===== src/rtl/fetch_pipe_if.sv =====
// Fetch-stage bundle: PC redirect controls in, imem address and IF/ID register contents out.
// The slave modport is the fetch stage; the master modport is its driver.
interface fetch_pipe_if #(
    parameter int unsigned N = 64
);
    logic         Stall_F;
    logic         PCSrc_F;
    logic [N-1:0] PCBranch_F;
    logic         EProc_F;
    logic [N-1:0] EVAddr_F;
    logic         ERet_F;
    logic [31:0]  imem_data_F;
    logic [N-1:0] imem_addr_F;
    logic [N-1:0] NextPC_F;
    logic [31:0]  instr_D;
    logic [N-1:0] pc_D;
    logic         valid_D;
    logic         misalign_F;
    logic [N-1:0] ELR_F;

    modport master (
        output Stall_F, PCSrc_F, PCBranch_F, EProc_F, EVAddr_F, ERet_F, imem_data_F,
        input  imem_addr_F, NextPC_F, instr_D, pc_D, valid_D, misalign_F, ELR_F
    );

    modport slave (
        input  Stall_F, PCSrc_F, PCBranch_F, EProc_F, EVAddr_F, ERet_F, imem_data_F,
        output imem_addr_F, NextPC_F, instr_D, pc_D, valid_D, misalign_F, ELR_F
    );
endinterface


===== src/rtl/fetch_pipe.sv =====
// Instruction fetch stage: PC register with branch/exception redirect and IF/ID register.
// Define FETCH_PIPE_ELR_EN to add the exception link register and ERet_F return path.
module fetch_pipe #(
    parameter int unsigned  N        = 64,
    parameter int unsigned  INC      = 4,
    parameter logic [N-1:0] RESET_PC = '0
) (
    input  logic        clk,
    input  logic        reset,
    fetch_pipe_if.slave fif
);
    localparam logic [N-1:0] INC_N = N'(INC);

    logic [N-1:0] pc;
    logic [N-1:0] pc_seq;
    logic [N-1:0] pc_next;
    logic [N-1:0] elr;
    logic [31:0]  instr_q;
    logic [N-1:0] pc_d_q;
    logic         valid_q;
    logic         ret_take;
    logic         flush;

    assign pc_seq           = pc + INC_N;
    assign fif.imem_addr_F  = pc;
    assign fif.misalign_F   = (pc % INC_N) != '0;
    assign fif.NextPC_F     = fif.PCSrc_F ? fif.PCBranch_F : pc_seq;

`ifdef FETCH_PIPE_ELR_EN
    // An exception in the same cycle as a return wins; the return is dropped.
    assign ret_take = fif.ERet_F & ~fif.EProc_F;

    always_ff @(posedge clk) begin
        if (reset) begin
            elr <= '0;
        end else if (fif.EProc_F) begin
            elr <= fif.NextPC_F;
        end
    end
`else
    logic unused_eret;
    assign unused_eret = fif.ERet_F;
    assign ret_take    = 1'b0;
    assign elr         = '0;
`endif

    assign fif.ELR_F = elr;
    assign flush     = fif.EProc_F | ret_take | fif.PCSrc_F;

    always_comb begin
        pc_next = pc_seq;
        if (fif.EProc_F) begin
            pc_next = fif.EVAddr_F;
        end else if (ret_take) begin
            pc_next = elr;
        end else if (fif.PCSrc_F) begin
            pc_next = fif.PCBranch_F;
        end else if (fif.Stall_F) begin
            pc_next = pc;
        end
    end

    always_ff @(posedge clk) begin
        if (reset) begin
            pc      <= RESET_PC;
            instr_q <= '0;
            pc_d_q  <= '0;
            valid_q <= 1'b0;
        end else begin
            pc <= pc_next;
            // A redirect still captures the slot, but marks it as a bubble.
            if (flush) begin
                instr_q <= fif.imem_data_F;
                pc_d_q  <= pc;
                valid_q <= 1'b0;
            end else if (!fif.Stall_F) begin
                instr_q <= fif.imem_data_F;
                pc_d_q  <= pc;
                valid_q <= ~fif.misalign_F;
            end
        end
    end

    assign fif.instr_D = instr_q;
    assign fif.pc_D    = pc_d_q;
    assign fif.valid_D = valid_q;
endmodule

===== src/flat_wrapper.sv =====
// flat-port wrapper written by rule: the top's interface ports become plain ports
module fetch_pipe_flat 
#(
    parameter int unsigned  N        = 64,
    parameter int unsigned  INC      = 4,
    parameter logic [N-1:0] RESET_PC = '0
)
  (clk, reset, fif_Stall_F, fif_PCSrc_F, fif_PCBranch_F, fif_EProc_F, fif_EVAddr_F, fif_ERet_F, fif_imem_data_F, fif_imem_addr_F, fif_NextPC_F, fif_instr_D, fif_pc_D, fif_valid_D, fif_misalign_F, fif_ELR_F);
  fetch_pipe_if #(.N(N)) fif_i ();
  input  logic clk;
  input  logic reset;
  input wire logic [$bits(fif_i.Stall_F)-1:0] fif_Stall_F;
  input wire logic [$bits(fif_i.PCSrc_F)-1:0] fif_PCSrc_F;
  input wire logic [$bits(fif_i.PCBranch_F)-1:0] fif_PCBranch_F;
  input wire logic [$bits(fif_i.EProc_F)-1:0] fif_EProc_F;
  input wire logic [$bits(fif_i.EVAddr_F)-1:0] fif_EVAddr_F;
  input wire logic [$bits(fif_i.ERet_F)-1:0] fif_ERet_F;
  input wire logic [$bits(fif_i.imem_data_F)-1:0] fif_imem_data_F;
  output wire logic [$bits(fif_i.imem_addr_F)-1:0] fif_imem_addr_F;
  output wire logic [$bits(fif_i.NextPC_F)-1:0] fif_NextPC_F;
  output wire logic [$bits(fif_i.instr_D)-1:0] fif_instr_D;
  output wire logic [$bits(fif_i.pc_D)-1:0] fif_pc_D;
  output wire logic [$bits(fif_i.valid_D)-1:0] fif_valid_D;
  output wire logic [$bits(fif_i.misalign_F)-1:0] fif_misalign_F;
  output wire logic [$bits(fif_i.ELR_F)-1:0] fif_ELR_F;
  assign fif_i.Stall_F = fif_Stall_F;
  assign fif_i.PCSrc_F = fif_PCSrc_F;
  assign fif_i.PCBranch_F = fif_PCBranch_F;
  assign fif_i.EProc_F = fif_EProc_F;
  assign fif_i.EVAddr_F = fif_EVAddr_F;
  assign fif_i.ERet_F = fif_ERet_F;
  assign fif_i.imem_data_F = fif_imem_data_F;
  assign fif_imem_addr_F = fif_i.imem_addr_F;
  assign fif_NextPC_F = fif_i.NextPC_F;
  assign fif_instr_D = fif_i.instr_D;
  assign fif_pc_D = fif_i.pc_D;
  assign fif_valid_D = fif_i.valid_D;
  assign fif_misalign_F = fif_i.misalign_F;
  assign fif_ELR_F = fif_i.ELR_F;
  fetch_pipe #(.N(N), .INC(INC), .RESET_PC(RESET_PC)) u_core (.clk(clk), .reset(reset), .fif(fif_i));
endmodule

===== config.mk =====
export PLATFORM = ihp-sg13g2
export DESIGN_NAME = fetch_pipe_flat
export DESIGN_NICKNAME = d
export VERILOG_FILES = /design/src/rtl/fetch_pipe_if.sv /design/src/rtl/fetch_pipe.sv /design/src/flat_wrapper.sv
export SDC_FILE = /design/constraint.sdc
export NUM_CORES = 1
export LEC_CHECK = 0
export ABC_AREA = 1
export BUFFER_PORTS_ARGS = -buffer_cell sg13g2_buf_4
export CELL_PAD_IN_SITES_DETAIL_PLACEMENT = 1
export CELL_PAD_IN_SITES_GLOBAL_PLACEMENT = 1
export CORE_UTILIZATION = 36
export DETAILED_ROUTE_END_ITERATION = 8
export GPL_TIMING_DRIVEN = 0
export PLACE_DENSITY = 0.92
export SYNTH_ARGS = -nofsm -noshare
export SYNTH_HDL_FRONTEND = slang
export SYNTH_SLANG_ARGS = --single-unit

===== constraint.sdc =====
create_clock -name clk -period 2.65 [get_ports clk]
set_clock_uncertainty 0.1 [all_clocks]
set_input_delay 0.1325 -clock clk [delete_from_list [all_inputs] [get_ports clk]]
set_output_delay 0.1325 -clock clk [all_outputs]
set_load 0.005 [all_outputs]

==> results of run 1 <==
==> synth_stat cells, drive strengths merged <==
library cell | count | area share
a21oi | 192 | 0.11
o21ai | 174 | 0.095
dfrbpq | 161 | 0.48
inv | 156 | 0.051
buf | 147 | 0.066
nand2 | 141 | 0.064
nor2 | 53 | 0.024
a221oi | 41 | 0.036
nand3 | 40 | 0.022
nor3 | 26 | 0.018
xnor2 | 23 | 0.020
nand2b | 11 | 0.0060
nand4 | 9 | 0.0059
and2 | 4 | 0.0022
nor4 | 3 | 0.0026
nor2b | 2 | 0.0013
a21o | 1 | 0.00077
and3 | 1 | 0.00077
mux2 | 1 | 0.0011
or3 | 1 | 0.00088
tiehi | 1 | 0.00044
tielo | 1 | 0.00044
==> cell type report <==
type                    count  area share
plain buffers             147      0.0368
clock buffers              49      0.0509
clock inverters             1    0.000184
inverters                 156      0.0292
multi-input cells         723       0.234
flip-flops and latches    161       0.267
tie cells                 225      0.0552
repair buffers            737       0.326
==> cell usage in the layout, fill, tap and decap left out, types with 64 or more instances in the layout <==
master,count
buf_1,323
tielo,64
buf_4,388
dfrbpq_1,157
inv_1,152
a21oi_1,177
dlygate4sd3_1,138
nand2_1,112
tiehi,161
o21ai_1,174
==> state kept, by name (all words and copies together), names as in the netlist <==
signal,cells
u_core.fif.instr_D,32
u_core.fif.valid_D,1
u_core.fif.pc_D,64
u_core.fif.imem_addr_F,64
==> worst min-delay path, delay by kind of cell <==
family	cells	cell delay (ns)
AND/OR/NAND/NOR	2	0.07
buffers and inverters	2	0.15
AO/OA/AOI/OAI	2	0.12
==> cells by family after synthesis <==
family | count (synthesis) | share of synthesized area
other cells | 2 | 0.000876
mux | 1 | 0.00109
simple gates | 291 | 0.148
compound gates | 408 | 0.237
xor+xnor | 23 | 0.0201
flops | 161 | 0.476
buf+inv | 303 | 0.117
==> through the flow <==
step | setup slack, ns | hold WS [ns] | std cells
5_1_grt | -0.662 | 0.0350 | 2199
2_1_floorplan | 0.342 | 0.132 | 1412
3_3_place_gp | -0.456 | 0.198 | 1799
4_1_cts | -0.418 | 0.00170 | 2213
3_5_place_dp | -0.510 | 0.200 | 1879
6_report | -0.539 | 0.0376 | 2199
==> path summary, 6_finish.rpt <==
check | end | slack, ns | depth (start not counted)
min reg2reg | u_core.fif.pc_D[4]$_SDFFE_PP0P_ | 0.24 | 2
max reg2reg | u_core.fif.imem_addr_F[53]$_SDFFE_PP0P_ | -0.43 | 27
min | u_core.fif.imem_addr_F[57]$_SDFFE_PP0P_ | 0.04 | 6
max | fif_NextPC_F[56] | -0.54 | 21
==> per-layer routing <==
metal | track usage | wire length [um] | vias up
Metal1 | - | - | 5853
Metal2 | 0.470 | 45100 | 6630
Metal3 | 0.235 | 32200 | 933
Metal4 | 0.0451 | 10200 | 14
Metal5 | 0 | 79 | -
==> where the power goes <==
group | switching, uW | internal, uW | total, uW
combinational | 636 | 630 | 1270
sequential | 102 | 3480 | 3590
clock | 961 | 1790 | 2760
total | 1700 | 5910 | 7610
==> repair_timing <==
item                                    CTS  global route
resized for setup                        42            51
endpoints found under the setup margin   68            95
pin swaps                                34            33
hold buffers                            141             1
hold endpoints to repair                 97             1
setup buffers                           155            60
==> summary.txt, run 1 <==
Finish
  – Nets@finish: 2366
  – Footprint of the multi-input gates: 0.00693 mm^2
  – Finished Cell Area: 0.0296 mm^2
  – Area growth from synthesis to layout: 78.4%
  – Fill count: 3127
  – Layout Utilization: 0.652
  – # diodes: 0
  – Ratio of cells with drive above 1 in the final layout: 0.252
  – Register area: 0.00789 mm^2

Setup path
  – CP max-delay cell: dfrbpq_2
  – Worst-path fanout max: 3
  – Buf/Inv on CP: 9
  – Worst EP required: 2.42 ns
  – CP startpoint kind: flip-flop
  – CP Capture Type: primary output
  – Worst path cell trace: nand2_2 -> nor3_2 -> nand4_1 -> buf_2 -> nor3_2 -> buf_2 -> nand4_1 -> buf_4 -> nor3_2 -> buf_2 -> nand4_1 -> buf_2 -> buf_1 -> nor3_2 -> nand4_1 -> buf_4 -> nor3_2 -> buf_1 -> xnor2_1 -> o21ai_1 -> buf_4
  – CP top delay family: buffers and inverters
  – Reg2reg start: u_core.fif.imem_addr_F[3]$_SDFFE_PP0P_
  – Crit. Startpoint: u_core.fif.imem_addr_F[3]$_SDFFE_PP0P_
  – CP Class: flip-flop to primary output
  – Crit path DAT: 2.96 ns
  – Max incr delay on CP: 0.20 ns
  – Most used cell along the critical path: nor3_2

Floorplan
  – Die height: 250 um
  – Core area: 0.0453 mm^2
  – Die X: 250 um
  – # IOs: 456
  – FP Rows: 56
  – Tap cells: 0
  – Starting Density: 0.366
  – Die area: 0.0623 mm^2

Worst hold path
  – Origin of the worst min-delay path: fif_PCBranch_F[57]
  – Hold Crit Class: input pin to flip-flop

Synth
  – Post-Synthesis Cells: 1189
  – Syn Std Cell Area: 0.0166 mm^2
  – Yosys cell types: 31
  – Seq cells post-synth: 161
  – Yosys warns: 1
  – Average cell area after synthesis: 13.9 um^2
  – Post-synthesis sequential area ratio: 0.476

STA
  – Fin crit period: 3.19 ns
  – Fin. max-slew vios: 0
  – RSZ-0062 raised after global routing: yes
  – Worst Max-Slew Pin Slew: 0.414 ns
  – Achievable Freq: 0.314 GHz
  – Setup TNS Final: -15.75 ns
  – Slew HR: 0.835
  – Max-fanout violation count: 1
  – Final number of hold-violating endpoints: 0
  – Finish-stage setup viols: 61
  – Final Worst Setup Slack: -0.539 ns
  – Tcrit/Tclk final: 1.20

Place
  – Area post-placement: 0.0244 mm^2
  – PortBufs: 387
  – DP HPWL: 57800 um
  – GPL Wtd Cong: 0.584

Pwr
  – VDD IR-drop max: 5.42 mV
  – Total power: 7610 uW
  – Leak Pwr: 0.981 uW
  – Power Dens Cells: 257 mW/mm^2

Global route
  – Largest net degree at the start of global routing: 17
  – Antenna violations before repair: 0
  – Vias in the first global route: 13462
  – First-pass GRT wire length: 122000 um
  – Gr ovfl total: 0
  – GRT Resource Usage Total: 0.180

Detailed routing
  – DR vias/cell: 6.11
  – Vias: 13430
  – Detailed Route Iter0 Violations: 1263
  – DRC viols: 0
  – DRT Pass-1 Iters: 5
  – WL/cell: 39.8 um
  – Total Wirelength: 87500 um
  – Remaining antenna violation count: 0

Run status
  – Failing checks: max-fanout violations, negative setup slack
  – Outcome: finished, violations left

Clock tree
  – H-tree depth: 5
  – CTS root buf: buf_8
  – Worst skew pair latency: 0.37 ns
  – CTS tree: done
  – Clock-pin slew on the worst setup and hold paths: 0.03 ns
  – CTS Buf Count: 49
  – Clock Tree Buf Depth: 3
  – Clk sinks: 161

Run
  – Maxcap violations: 0
Power figures use the tool's default switching activity.
==> inputs of run 2 (changes only) <==
--- a/config.mk
+++ b/config.mk
@@ -9,6 +9,7 @@
 export BUFFER_PORTS_ARGS = -buffer_cell sg13g2_buf_4
 export CELL_PAD_IN_SITES_DETAIL_PLACEMENT = 1
 export CELL_PAD_IN_SITES_GLOBAL_PLACEMENT = 1
+export CORE_ASPECT_RATIO = 0.5
 export CORE_UTILIZATION = 36
 export DETAILED_ROUTE_END_ITERATION = 8
 export GPL_TIMING_DRIVEN = 0
==> run 2 against run 1 <==
- the run still ends with max-fanout violations, negative setup slack unresolved
- clock-buffer cell count stayed put
- die area is 1.5% higher
- worst hold slack worse by 0.036 ns
- final area is 0.52% lower
- combinational power is 4% higher
- setup slack worse by 0.19 ns
- largest cell class unchanged
==> summary.txt, run 2 (synthesis gave the netlist of run 1 again) <==
STA
  – Tcrit/Tclk final: 1.27 (+0.0707)
  – Max-fanout violation count: 1 (unchanged)
  – Fin. max-slew vios: 0 (unchanged)
  – Fin crit period: 3.38 ns (+0.187 ns)
  – Achievable Freq: 0.296 GHz (-5.5%)
  – RSZ-0062 raised after global routing: yes
  – Worst Max-Slew Pin Slew: 0.433 ns (+0.0191 ns)
  – Final number of hold-violating endpoints: 0 (unchanged)
  – Finish-stage setup viols: 69 (+13%)
  – Setup TNS Final: -28.67 ns (-12.92 ns)
  – Final Worst Setup Slack: -0.726 ns (-0.187 ns)
  – Hold WS: 0.00139 ns (-0.0362 ns)
  – Slew HR: 0.827 (-0.00761)

Finish
  – # diodes: 0 (unchanged)
  – Finished Cell Area: 0.0294 mm^2 (-0.52%)
  – Ratio of cells with drive above 1 in the final layout: 0.281 (+0.0291)
  – Final Non-Filler Cells: 2121 (-3.5%)
  – Commonest non-fill, non-tap cell in the layout: buf_4
  – Area growth from synthesis to layout: 77.4%
  – Commonest non-fill, non-tap cells in the layout: buf_4 (385), buf_1 (295), o21ai_1 (174)
  – Fill count: 3077 (-1.6%)
  – Nets@finish: 2288 (-3.3%)

Floorplan
  – Starting Density: 0.371 (+0.00545)
  – # IOs: 456 (unchanged)
  – Die height: 187 um (-25%)
  – FP Rows: 39 (-30%)
  – Core area: 0.0447 mm^2 (-1.5%)
  – Die area: 0.0632 mm^2 (+1.5%)
  – Tap cells: 0 (unchanged)
  – Die X: 338 um (+36%)

Detailed routing
  – DRT Pass-1 Iters: 6 (+1)
  – Vias: 15191 (+13%)
  – Total Wirelength: 107000 um (+22%)
  – WL/cell: 50.3 um (+26%)
  – Detailed Route Iter0 Violations: 2324 (+84%)
  – DRC viols: 0 (unchanged)
  – DR vias/cell: 7.16 (+17%)
  – Remaining antenna violation count: 0 (unchanged)

Worst hold path
  – Hold Crit Class: input pin to flip-flop

Setup path
  – Crit path DAT: 3.14 ns (+0.18 ns)
  – CP Class: flip-flop to primary output
  – CP Capture Type: primary output
  – Worst EP required: 2.42 ns (about the same)
  – Worst-path fanout max: 4 (+1)
  – CP startpoint kind: flip-flop

Run
  – Maxcap violations: 0 (unchanged)

Global route
  – Gr ovfl total: 0 (unchanged)
  – Largest net degree at the start of global routing: 17 (unchanged)
  – First-pass GRT wire length: 134000 um (+9.6%)
  – Vias in the first global route: 14153 (+5.1%)
  – GRT Resource Usage Total: 0.195 (+0.0144)
  – Antenna violations before repair: 0 (unchanged)

Clock tree
  – Clock-pin slew on the worst setup and hold paths: 0.03 ns (about the same)
  – CTS tree: done
  – Worst skew pair latency: 0.30 ns (-0.07 ns)
  – H-tree depth: 5 (unchanged)
  – CTS root buf: buf_16
  – Clock Tree Buf Depth: 3 (unchanged)
  – CTS Buf Count: 49 (unchanged)
  – Clk sinks: 161 (unchanged)

Pwr
  – Power Dens Cells: 300 mW/mm^2 (+16%)
  – VDD IR-drop max: 8.98 mV (+66%)
  – Leak Pwr: 0.935 uW (-4.7%)

Place
  – Placed cells: 1879 (unchanged)
  – Area post-placement: 0.0244 mm^2 (unchanged)
  – GPL Wtd Cong: 0.555 (-4.9%)
  – DP HPWL: 57400 um (-0.59%)
  – PortBufs: 387 (unchanged)
  – Pre-CTS setup slack: -0.398 ns (+0.113 ns)

Run status
  – Failing checks: max-fanout violations, negative setup slack
  – Outcome: finished, violations left
-- run 2: changes by cell type in the layout (fill, tap and decap cells not counted), sizes merged --
cell	delta
dlygate4sd3	-56
buf	-22
-- run 2: worst paths after layout --
| kind | endpoint | startpoint | slack, ns | cells after the start |
|---|---|---|---|---|
| min reg2reg | u_core.fif.pc_D[11]$_SDFFE_PP0P_ | u_core.fif.pc_D[11]$_SDFFE_PP0P_ | 0.24 | 2 |
| min | u_core.fif.imem_addr_F[32]$_SDFFE_PP0P_ | fif_EVAddr_F[32] | 0.001 | 3 |
| max | fif_NextPC_F[57] | u_core.fif.imem_addr_F[5]$_SDFFE_PP0P_ | -0.73 | 20 |
| max reg2reg | u_core.fif.imem_addr_F[44]$_SDFFE_PP0P_ | u_core.fif.imem_addr_F[5]$_SDFFE_PP0P_ | -0.58 | 25 |
-- run 2: power by group --
part | internal, uW | switching [uW]
Combinational | 581 | 735
Clock | 2680 | 1200
Sequential | 3490 | 124
Total | 6750 | 2060
-- run 2: final cells by class --
class	count	area, um^2	area share
clock inverter	1	5.44	0.000185
clock buffer	49	2220	0.0756
buffer	147	1090	0.0370
tie	225	1630	0.0555
multi-input combinational	723	7090	0.241
sequential	161	7890	0.268
timing repair buffer	659	8610	0.293
inverter	156	865	0.0294
-- run 2: per-stage QoR --
stage,utilization,power [uW]
6_report,0.659,8810
5_1_grt,0.659,8940
4_1_cts,0.644,8440
3_5_place_dp,0.546,4580
3_3_place_gp,0.533,4520
2_1_floorplan,-,3920
-- run 2: what timing repair did --
item | CTS | global route
hold buffers | 80 | 2
setup buffers | 85 | 66
pin swaps | 29 | 54
resized for setup | 52 | 89
endpoints found under the setup margin | 73 | 85
endpoints found under the hold margin | 80 | 2
-- run 2: worst max-delay path: stages (launching register included) --
cell and delay (ns):
dfrbpq_2 0.20, inv_2 0.06, nor3_2 0.12, nand4_1 0.15, buf_2 0.14, nor3_2 0.11, nand4_1 0.14, buf_4 0.12
nor3_2 0.17, buf_1 0.13, nand2_2 0.07, nor2_2 0.11, nand2_2 0.10, nor3_2 0.17, nand4_1 0.27, buf_2 0.16
nor2_2 0.10, nand2_2 0.07, xnor2_1 0.14, o21ai_1 0.18, buf_4 0.15
-- run 2: routing by layer --
layer | vias up | GRT usage | routed length (um)
Metal5 | - | 0.00251 | 668
Metal4 | 50 | 0.0699 | 19400
Metal3 | 1849 | 0.254 | 39000
Metal2 | 7599 | 0.492 | 47700
Metal1 | 5693 | - | -
==> inputs of run 3 (changes only) <==
--- a/config.mk
+++ b/config.mk
@@ -7,13 +7,12 @@
 export LEC_CHECK = 0
 export ABC_AREA = 1
 export BUFFER_PORTS_ARGS = -buffer_cell sg13g2_buf_4
-export CELL_PAD_IN_SITES_DETAIL_PLACEMENT = 1
-export CELL_PAD_IN_SITES_GLOBAL_PLACEMENT = 1
 export CORE_ASPECT_RATIO = 0.5
-export CORE_UTILIZATION = 36
+export CORE_UTILIZATION = 45
 export DETAILED_ROUTE_END_ITERATION = 8
 export GPL_TIMING_DRIVEN = 0
-export PLACE_DENSITY = 0.92
+export PLACE_DENSITY = 0.86
+export REMOVE_ABC_BUFFERS = 1
 export SYNTH_ARGS = -nofsm -noshare
 export SYNTH_HDL_FRONTEND = slang
 export SYNTH_SLANG_ARGS = --single-unit
==> run 3 against run 2 <==
- the flow still finishes with violations (max-fanout violations, negative setup slack)
- sequential share of layout area up 0.53 points
- worst hold slack better by 0.016 ns
- clock-buffer cell count unchanged
- die area down 17%
- via count down 4.2%
- critical path depth up 2
- wire length down 21%
- register-to-register slack about the same
- setup slack worse by 0.13 ns
- combinational power down 5%
- final area down 1.9%
- critical path type unchanged
- largest cell class unchanged
- largest power group is now registers
==> summary.txt, run 3 (synthesis gave the netlist of run 1 again) <==
Run status
  – Failing checks: max-fanout violations, negative setup slack
  – Outcome: finished, violations left

Setup path
  – Reg2reg start: u_core.fif.imem_addr_F[2]$_SDFFE_PP0P_
  – R2R Path End: u_core.fif.imem_addr_F[50]$_SDFFE_PP0P_
  – R2R setup slack: -0.58 ns (about the same)
  – CP startpoint kind: flip-flop
  – Worst-path fanout max: 4 (unchanged)
  – CP Capture Type: primary output
  – Crit. Startpoint: u_core.fif.imem_addr_F[2]$_SDFFE_PP0P_
  – Worst EP required: 2.42 ns (about the same)
  – Crit path DAT: 3.27 ns (+0.13 ns)
  – CP Class: flip-flop to primary output
  – Reg2Reg Depth: 23 (-8.0%)

Floorplan
  – # IOs: 456 (unchanged)
  – Die height: 171 um (-8.6%)
  – FP Rows: 35 (-10%)
  – Tap cells: 0 (unchanged)
  – Starting Density: 0.463 (+0.0916)
  – Core area: 0.0358 mm^2 (-20%)
  – Die X: 306 um (-9.5%)
  – Die area: 0.0523 mm^2 (-17%)

Clock tree
  – CTS Buf Count: 49 (unchanged)
  – Clock Tree Buf Depth: 3 (unchanged)
  – CTS root buf: buf_8
  – Worst skew pair latency: 0.38 ns (+0.08 ns)
  – CTS tree: done
  – H-tree depth: 5 (unchanged)
  – Clock-pin slew on the worst setup and hold paths: 0.03 ns (about the same)
  – Clk sinks: 161 (unchanged)

Global route
  – Metal3 Use GR: 0.204 (-0.0506)
  – Grt peak-use layer: Metal2
  – Antenna violations before repair: 0 (unchanged)
  – Gr ovfl total: 0 (unchanged)
  – Vias in the first global route: 12906 (-8.8%)
  – Grt Metal2 use: 0.481 (-0.0107)
  – GRT Resource Usage Total: 0.182 (-0.0126)
  – First-pass GRT wire length: 106000 um (-20%)
  – Largest net degree at the start of global routing: 17 (unchanged)
  – Grt Metal4 use: 0.0877 (+0.0178)

Pwr
  – Power Dens Cells: 263 mW/mm^2 (-12%)
  – Leak Pwr: 0.799 uW (-15%)
  – VDD IR-drop max: 5.03 mV (-44%)

STA
  – Fin crit period: 3.50 ns (+0.127 ns)
  – Fin. max-slew vios: 0 (unchanged)
  – Tcrit/Tclk final: 1.32 (+0.0481)
  – Worst Max-Slew Pin Slew: 0.352 ns (-0.0812 ns)
  – Max-fanout violation count: 1 (unchanged)
  – Slew HR: 0.860 (+0.0324)
  – RSZ-0062 raised after global routing: yes
  – Finish-stage setup viols: 90 (+30%)
  – Final number of hold-violating endpoints: 0 (unchanged)
  – Achievable Freq: 0.285 GHz (-3.6%)
  – Final Worst Setup Slack: -0.854 ns (-0.127 ns)

Place
  – GPL Wtd Cong: 0.511 (-8.0%)
  – Placed cells: 1780 (-5.3%)
  – PortBufs: 390 (+0.78%)
  – Area post-placement: 0.0237 mm^2 (-2.9%)
  – DP HPWL: 45400 um (-21%)

Detailed routing
  – Total Wirelength: 84400 um (-21%)
  – DR vias/cell: 6.95 (-2.9%)
  – Detailed Route Iter0 Violations: 2103 (-9.5%)
  – DRC viols: 0 (unchanged)
  – WL/cell: 40.3 um (-20%)
  – Vias: 14560 (-4.2%)
  – DRT Pass-1 Iters: 5 (-1)
  – Remaining antenna violation count: 0 (unchanged)

Finish
  – Area growth from synthesis to layout: 74.0%
  – Footprint of the multi-input gates: 0.00702 mm^2 (-1.0%)
  – Final Non-Filler Cells: 2094 (-1.3%)
  – Nets@finish: 2261 (-1.2%)
  – Ratio of cells with drive above 1 in the final layout: 0.276 (-0.00545)
  – Fill count: 1041 (-66%)
  – Commonest non-fill, non-tap cell in the layout: buf_4
  – Register area: 0.00789 mm^2 (unchanged)
  – Layout Utilization: 0.805 (+0.146)
  – # diodes: 0 (unchanged)
  – Finished Cell Area: 0.0288 mm^2 (-1.9%)
  – Commonest non-fill, non-tap cells in the layout: buf_4 (383), buf_1 (221), o21ai_1 (174)

Worst hold path
  – Origin of the worst min-delay path: fif_PCBranch_F[22]
  – Worst min-delay path endpoint: u_core.fif.imem_addr_F[22]$_SDFFE_PP0P_
  – Hold Crit Depth: 5 (+2)
  – Hold Crit Class: input pin to flip-flop

Run
  – Maxcap violations: 0 (unchanged)
==> run 3: through the flow <==
stage	setup slack [ns]	TNS [ns]	power, uW	hold WS [ns]
finish	-0.854	-35.10	7600	0.0170
global route	-0.929	-42.53	7750	0.0159
CTS	-0.309	-6.48	7290	0.00251
detailed placement	-0.742	-28.04	4500	0.198
global placement	-7.33	-735.77	4530	0.198
floorplan	-3.47	-315.45	3910	0.0883
==> run 3: cell type report <==
type,instances,share of cell area
flip-flops and latches,161,0.274
repair buffers,779,0.344
clock buffers,49,0.0522
clock inverters,1,0.000189
multi-input cells,723,0.243
inverters,156,0.0301
tie cells,225,0.0566
==> run 3: what timing repair did <==
| item | CTS | global route |
|---|---|---|
| gates cloned | 0 | 0 |
| resized for setup | 36 | 90 |
| hold buffers | 143 | 0 |
| endpoints found under the hold margin | 97 | 0 |
| setup buffers | 108 | 76 |
| pin swaps | 23 | 53 |
| setup endpoints to repair | 79 | 96 |
==> run 3: where the power goes <==
| group | switching (uW) | internal (uW) |
|---|---|---|
| combinational | 642 | 612 |
| clock | 956 | 1790 |
| sequential | 109 | 3480 |
| total | 1710 | 5890 |
==> run 3: per-layer routing <==
layer | vias up | wire length [um]
Metal5 | - | 742
Metal4 | 152 | 20700
Metal3 | 2100 | 26400
Metal2 | 6678 | 36600
Metal1 | 5630 | -
==> run 3: how the worst max path moves through the flow <==
stage / end / slack [ns] / cells past startpoint
after CTS: fif_NextPC_F[60] / -0.31 / 21
after detailed placement: u_core.fif.imem_addr_F[56]$_SDFFE_PP0P_ / -0.74 / 14
after global placement: u_core.fif.imem_addr_F[29]$_SDFFE_PP0P_ / -7.33 / 5
after floorplan: u_core.fif.imem_addr_F[10]$_SDFFE_PP0P_ / -3.47 / 4
final: fif_NextPC_F[53] / -0.85 / 22
after global routing: fif_NextPC_F[53] / -0.93 / 22
==> run 3: critical path, stage by stage, from the launching register on <==
cell and delay (ns):
dfrbpq_2 0.19, nand2_2 0.09, nor3_2 0.15, nand4_1 0.15, buf_2 0.13, nor3_2 0.12, nand4_1 0.13, buf_2 0.13
nor3_2 0.19, buf_1 0.12, nand4_1 0.09, buf_2 0.12, buf_1 0.10, nor2_2 0.09, nand2_2 0.07, nor2_2 0.10
nand3_1 0.17, nor3_2 0.21, buf_1 0.12, nand3_1 0.11, nand2_1 0.09, o21ai_1 0.10, buf_4 0.10
